`src/rtl/leg_mem_arbiter.sv`:
```
// Two-port valid/ready arbiter in front of the LEG core's single-port synchronous memory.
// One transaction in flight at a time; round-robin or fixed host priority on ties.
module leg_mem_arbiter #(
  parameter int ADDR_W    = 4,
  parameter int DATA_W    = 8,
  parameter int HOST_PRIO = 0
) (
  input  logic              i_clk,
  input  logic              i_rst,
  input  logic [1:0]        i_req_valid,
  output logic [1:0]        o_req_ready,
  input  logic [1:0]        i_req_we,
  input  logic [ADDR_W-1:0] i_req_addr0,
  input  logic [ADDR_W-1:0] i_req_addr1,
  input  logic [DATA_W-1:0] i_req_wdata0,
  input  logic [DATA_W-1:0] i_req_wdata1,
  output logic [1:0]        o_resp_valid,
  output logic [DATA_W-1:0] o_resp_rdata,
  output logic              o_mem_en,
  output logic              o_mem_we,
  output logic [ADDR_W-1:0] o_mem_addr,
  output logic [DATA_W-1:0] o_mem_wdata,
  input  logic [DATA_W-1:0] i_mem_rdata,
  output logic              o_busy
);

  // state    | meaning
  // S_IDLE   | ready offered to the arbitration winner, waiting for a handshake
  // S_ACCESS | memory strobed with the latched command
  // S_RESP   | completion pulse to the issuing port, read data forwarded from memory
  typedef enum logic [1:0] {S_IDLE, S_ACCESS, S_RESP} state_t;

  state_t              r_state;
  logic                r_last;
  logic                r_id;
  logic                r_we;
  logic [1:0]          r_resp_valid;
  logic                r_mem_en;
  logic                r_mem_we;
  logic [ADDR_W-1:0]   r_mem_addr;
  logic [DATA_W-1:0]   r_mem_wdata;

  logic [1:0]          w_grant;
  logic                w_gid;
  logic                w_hs;

  always_comb begin
    w_grant = 2'b00;
    if (r_state == S_IDLE) begin
      case (i_req_valid)
        2'b01:   w_grant = 2'b01;
        2'b10:   w_grant = 2'b10;
        2'b11: begin
          if (HOST_PRIO != 0) w_grant = 2'b10;
          else                w_grant = r_last ? 2'b01 : 2'b10;
        end
        default: w_grant = 2'b00;
      endcase
    end
  end

  assign w_gid = w_grant[1];
  assign w_hs  = |w_grant;

  always_ff @(posedge i_clk) begin
    if (i_rst) begin
      r_state      <= S_IDLE;
      r_last       <= 1'b1;
      r_id         <= 1'b0;
      r_we         <= 1'b0;
      r_resp_valid <= 2'b00;
      r_mem_en     <= 1'b0;
      r_mem_we     <= 1'b0;
      r_mem_addr   <= '0;
      r_mem_wdata  <= '0;
    end else begin
      case (r_state)
        S_IDLE: begin
          if (w_hs) begin
            r_id        <= w_gid;
            r_last      <= w_gid;
            r_we        <= i_req_we[w_gid];
            r_mem_en    <= 1'b1;
            r_mem_we    <= i_req_we[w_gid];
            r_mem_addr  <= w_gid ? i_req_addr1  : i_req_addr0;
            r_mem_wdata <= w_gid ? i_req_wdata1 : i_req_wdata0;
            r_state     <= S_ACCESS;
          end
        end
        S_ACCESS: begin
          // memory outputs return to zero as soon as the strobe drops
          r_mem_en     <= 1'b0;
          r_mem_we     <= 1'b0;
          r_mem_addr   <= '0;
          r_mem_wdata  <= '0;
          r_resp_valid <= r_id ? 2'b10 : 2'b01;
          r_state      <= S_RESP;
        end
        S_RESP: begin
          r_resp_valid <= 2'b00;
          r_state      <= S_IDLE;
        end
        default: r_state <= S_IDLE;
      endcase
    end
  end

  assign o_req_ready  = w_grant;
  assign o_resp_valid = r_resp_valid;
  // read data arrives from memory one cycle after the strobe, i.e. during S_RESP
  assign o_resp_rdata = (r_state == S_RESP && !r_we) ? i_mem_rdata : '0;
  assign o_mem_en     = r_mem_en;
  assign o_mem_we     = r_mem_we;
  assign o_mem_addr   = r_mem_addr;
  assign o_mem_wdata  = r_mem_wdata;
  assign o_busy       = (r_state != S_IDLE);

endmodule

```
`config.mk`:
```
export PLATFORM = asap7
export DESIGN_NAME = leg_mem_arbiter
export DESIGN_NICKNAME = d
export VERILOG_FILES = /design/src/rtl/leg_mem_arbiter.sv
export SDC_FILE = /design/constraint.sdc
export NUM_CORES = 1
export LEC_CHECK = 0
export ABC_AREA = 1
export BUFFER_PORTS_ARGS = -buffer_cell BUFx4_ASAP7_75t_R
export CORE_UTILIZATION = 30
export CORNER = WC
export DETAILED_ROUTE_END_ITERATION = 16
export GPL_TIMING_DRIVEN = 1
export PLACE_DENSITY = 0.57
export SLEW_MARGIN = 20
export SYNTH_ARGS = -nofsm -noshare
export SYNTH_HDL_FRONTEND = slang
export SYNTH_SLANG_ARGS = --single-unit
```
`constraint.sdc`:
```
# times in ps, capacitances in fF
create_clock -name i_clk -period 440 [get_ports i_clk]
set_input_delay 66 -clock i_clk [delete_from_list [all_inputs] [get_ports i_clk]]
set_output_delay 66 -clock i_clk [all_outputs]
set_load 3 [all_outputs]
```
==> impl_metrics.csv <==
group,metric,value,unit
floorplanning,io-pin-count,65,
clock_network,cts.sinks,21,
timing,post-route-period-util,95.53,%
clock_network,clock_path_buffers,2,
logic_synthesis,syn_area_per_cell,0.1144,sq um
clock_network,htree_levels,1,
power_and_ir_drop,p_int,82.43,uW
cells_and_area,post_layout_nonfiller_instances,308,
logic_synthesis,ys_seq_area_share,29.75,%
logic_synthesis,yosysTopAreaCellShare,29.75,%
power_and_ir_drop,p_leak,0.3603,uW
clock_network,numCtsBuffers,3,
power_and_ir_drop,p_comb_share,42.8,%
floorplanning,rows,30,
routing,vias,1627,
cells_and_area,area_delta_synth_final,41.78,%
clock_network,clkTransAtPathRegs,56,ps
critical_path,path_max_fanout,7,
place,dp_hpwl,363.1,um
logic_synthesis,ys_ff_latch,21,
timing,rsz0062_at_grt,"no",
floorplanning,die_x,10.28,um
global_route,track_usage,5.295,%
timing,relSlewSlack,40.19,%
routing,final_antenna_net_count,0,
routing,vias_per_cell,5.282,
logic_synthesis,yosysWarnings,1,
clock_network,cts_root_buf,"BUFx2",
clock_network,tritoncts,"done",
power_and_ir_drop,clkPwrFrac,16.3,%
floorplanning,dieArea,105.7,sq um
logic_synthesis,syn_inst,180,
flow_run,max_cap_viol_count,0,
critical_path,crit_type,"flop to output port",
logic_synthesis,syn_nets,218,
critical_path,end_kind,"output port",
logic_synthesis,synth.area.top_cells,"DFFHQNx1 30%, OAI21x1 15%, AOI21x1 14%",
routing,dr.pass1.iters,2,
timing,setup_viol,0,
floorplanning,core_region_area,66.48,sq um
floorplanning,start_util,30.96,%
routing,wl,442,um
cells_and_area,nets,287,
power_and_ir_drop,swShare,35.93,%
power_and_ir_drop,power.net_switching,46.43,uW
critical_path,worst_ep_required_time,374,ps
floorplanning,die_h,10.28,um
power_and_ir_drop,powerDensity,4427,mW/mm^2
logic_synthesis,synth_top_area_cell,"DFFHQNx1",
timing,finalMaxSlewViolations,0,
place,place_congestion,0.5423,
logic_synthesis,synth.most_common_cell,"INVx1",
logic_synthesis,synth_cell_type_count,21,
critical_path,arrival,354,ps
routing,wl_m4,29,um
place,dp.cells,298,
timing,tightest_slew,191.4,ps
routing,wl_m3,194,um
outcome,outcome,"complete, no violations",
cells_and_area,diodes,0,
power_and_ir_drop,irDropWorstVdd,1380,uV
global_route,grt_overflow_total,0,
timing,tns,0,ps
place,io_buffer_count,64,
timing,max_freq,2379,MHz
global_route,grt_pass1_vias,1664,
global_route,grt_max_degree,23,
routing,drt_iter0_drc,8,
clock_network,clock_latency,69,ps
min_path,hold_class,"input port to flop",
logic_synthesis,ys.flop_type,"DFFHQNx1",
power_and_ir_drop,seq_power_share,40.9,%
timing,fin_crit,420.3,ps
cells_and_area,drive_above_1_share,35.48,%
routing,avgRoutedWirePerCell,1.435,um
routing,wl_m2,180,um
timing,clock_skew,4.207,ps
critical_path,start_kind,"flop",
routing,route.detailed.drc,0,
logic_synthesis,ys_async_sr_fraction,0,%
global_route,grt_pass1_wl,739,um
timing,hold_viol,0,
timing,hold_ws,17.52,ps
logic_synthesis,synth_area,20.59,sq um
logic_synthesis,synth_common_cells,"49 x INVx1, 27 x OAI21x1, 25 x AOI21x1",
-- power groups by stage --
| stage | logic (uW) | registers, uW | clock network [uW] |
|---|---|---|---|
| floorplan | 37.4 | 54.3 | 0 |
| global placement | 54.4 | 54.9 | 0 |
| detailed placement | 54.3 | 54.9 | 0 |
| CTS | 55.8 | 52.9 | 21.7 |
| global route | 58.3 | 53.2 | 22.6 |
| finish | 55.3 | 52.9 | 21.1 |
-- metrics by stage --
stage	total power [uW]	cell area [sq um]	utilization, %	worst slack, ps
after floorplan	91.67	20.59	-	83.33
after global placement	109.3	28.37	42.68	67.18
after detailed placement	109.3	28.37	42.68	65.27
after CTS	130.4	29.12	43.79	13.23
after global routing	134.1	29.19	43.90	2.467
final	129.2	29.19	43.90	19.68
-- registers in the layout, indices dropped and copies added (netlist names) --
signal	flops
o_mem_addr	4
o_mem_en	1
o_mem_wdata	8
o_mem_we	1
o_resp_valid	2
r_id	1
r_last	1
r_state	2
r_we	1
-- worst max-delay path, cell delays in order, from the launching register on --
cell and delay [ps]:
DFFHQNx1 110, NAND2x2 48, INVx1 24, OA211x2 56, BUFx4 46
-- metal layers --
metal	up-vias	global-route usage, %	share of wire [%]
M3	97	9.570	44
M2	781	11.47	41
M4	46	1.871	6.6
M6	0	0	0
M5	0	3.154	8.6
M1	703	-	-
M7	-	0	0
-- kinds of logic after synthesis --
logic type      count (synthesis)  synth area share (%)
flops                          21                 29.75
buf+inv                        61                 15.08
simple gates                   36                 20.11
compound gates                 62                 35.06
-- worst paths after layout --
| path | start | endpoint | slack [ps] | cells after the start |
|---|---|---|---|---|
| worst max-delay path | r_state[1] | o_req_ready[0] | 20 | 4 |
| worst min-delay path | i_rst | o_resp_valid[1] | 18 | 2 |
| worst max register to register | r_state[0] | o_mem_wdata[1] | 46 | 6 |
| worst min register to register | o_resp_valid[0] | o_resp_valid[0] | 98 | 2 |
-- final cells by class --
cell class / count / area, sq um
inverters: 50 / 2.216
repair buffers: 75 / 7.392
multi-input cells: 98 / 11.42
clock buffers: 4 / 0.2916
fillers: 379 / 37.30
well taps: 60 / 1.750
flip-flops and latches: 21 / 6.124
-- layout by cell type, fill, tap and decap left out, drive strengths merged --
cell type and n:
AND2 1, INV 50, OA21 1, AO31 1
AOI21 25, AOI211 1, OR3 2, OA211 1
NOR2 7, AO21 6, AND3 10, OAI21 27
NOR3 11, BUF 79, DFFHQN 21, NAND2 4
NAND3 1
-- what timing repair did --
action / in CTS / in global routing
setup endpoints to repair: 10 / 1
hold buffers: 0 / 0
resized for setup: 2 / 0
pin swaps: 1 / 0
setup buffers: 5 / 1
Power figures use the tool's default switching activity.
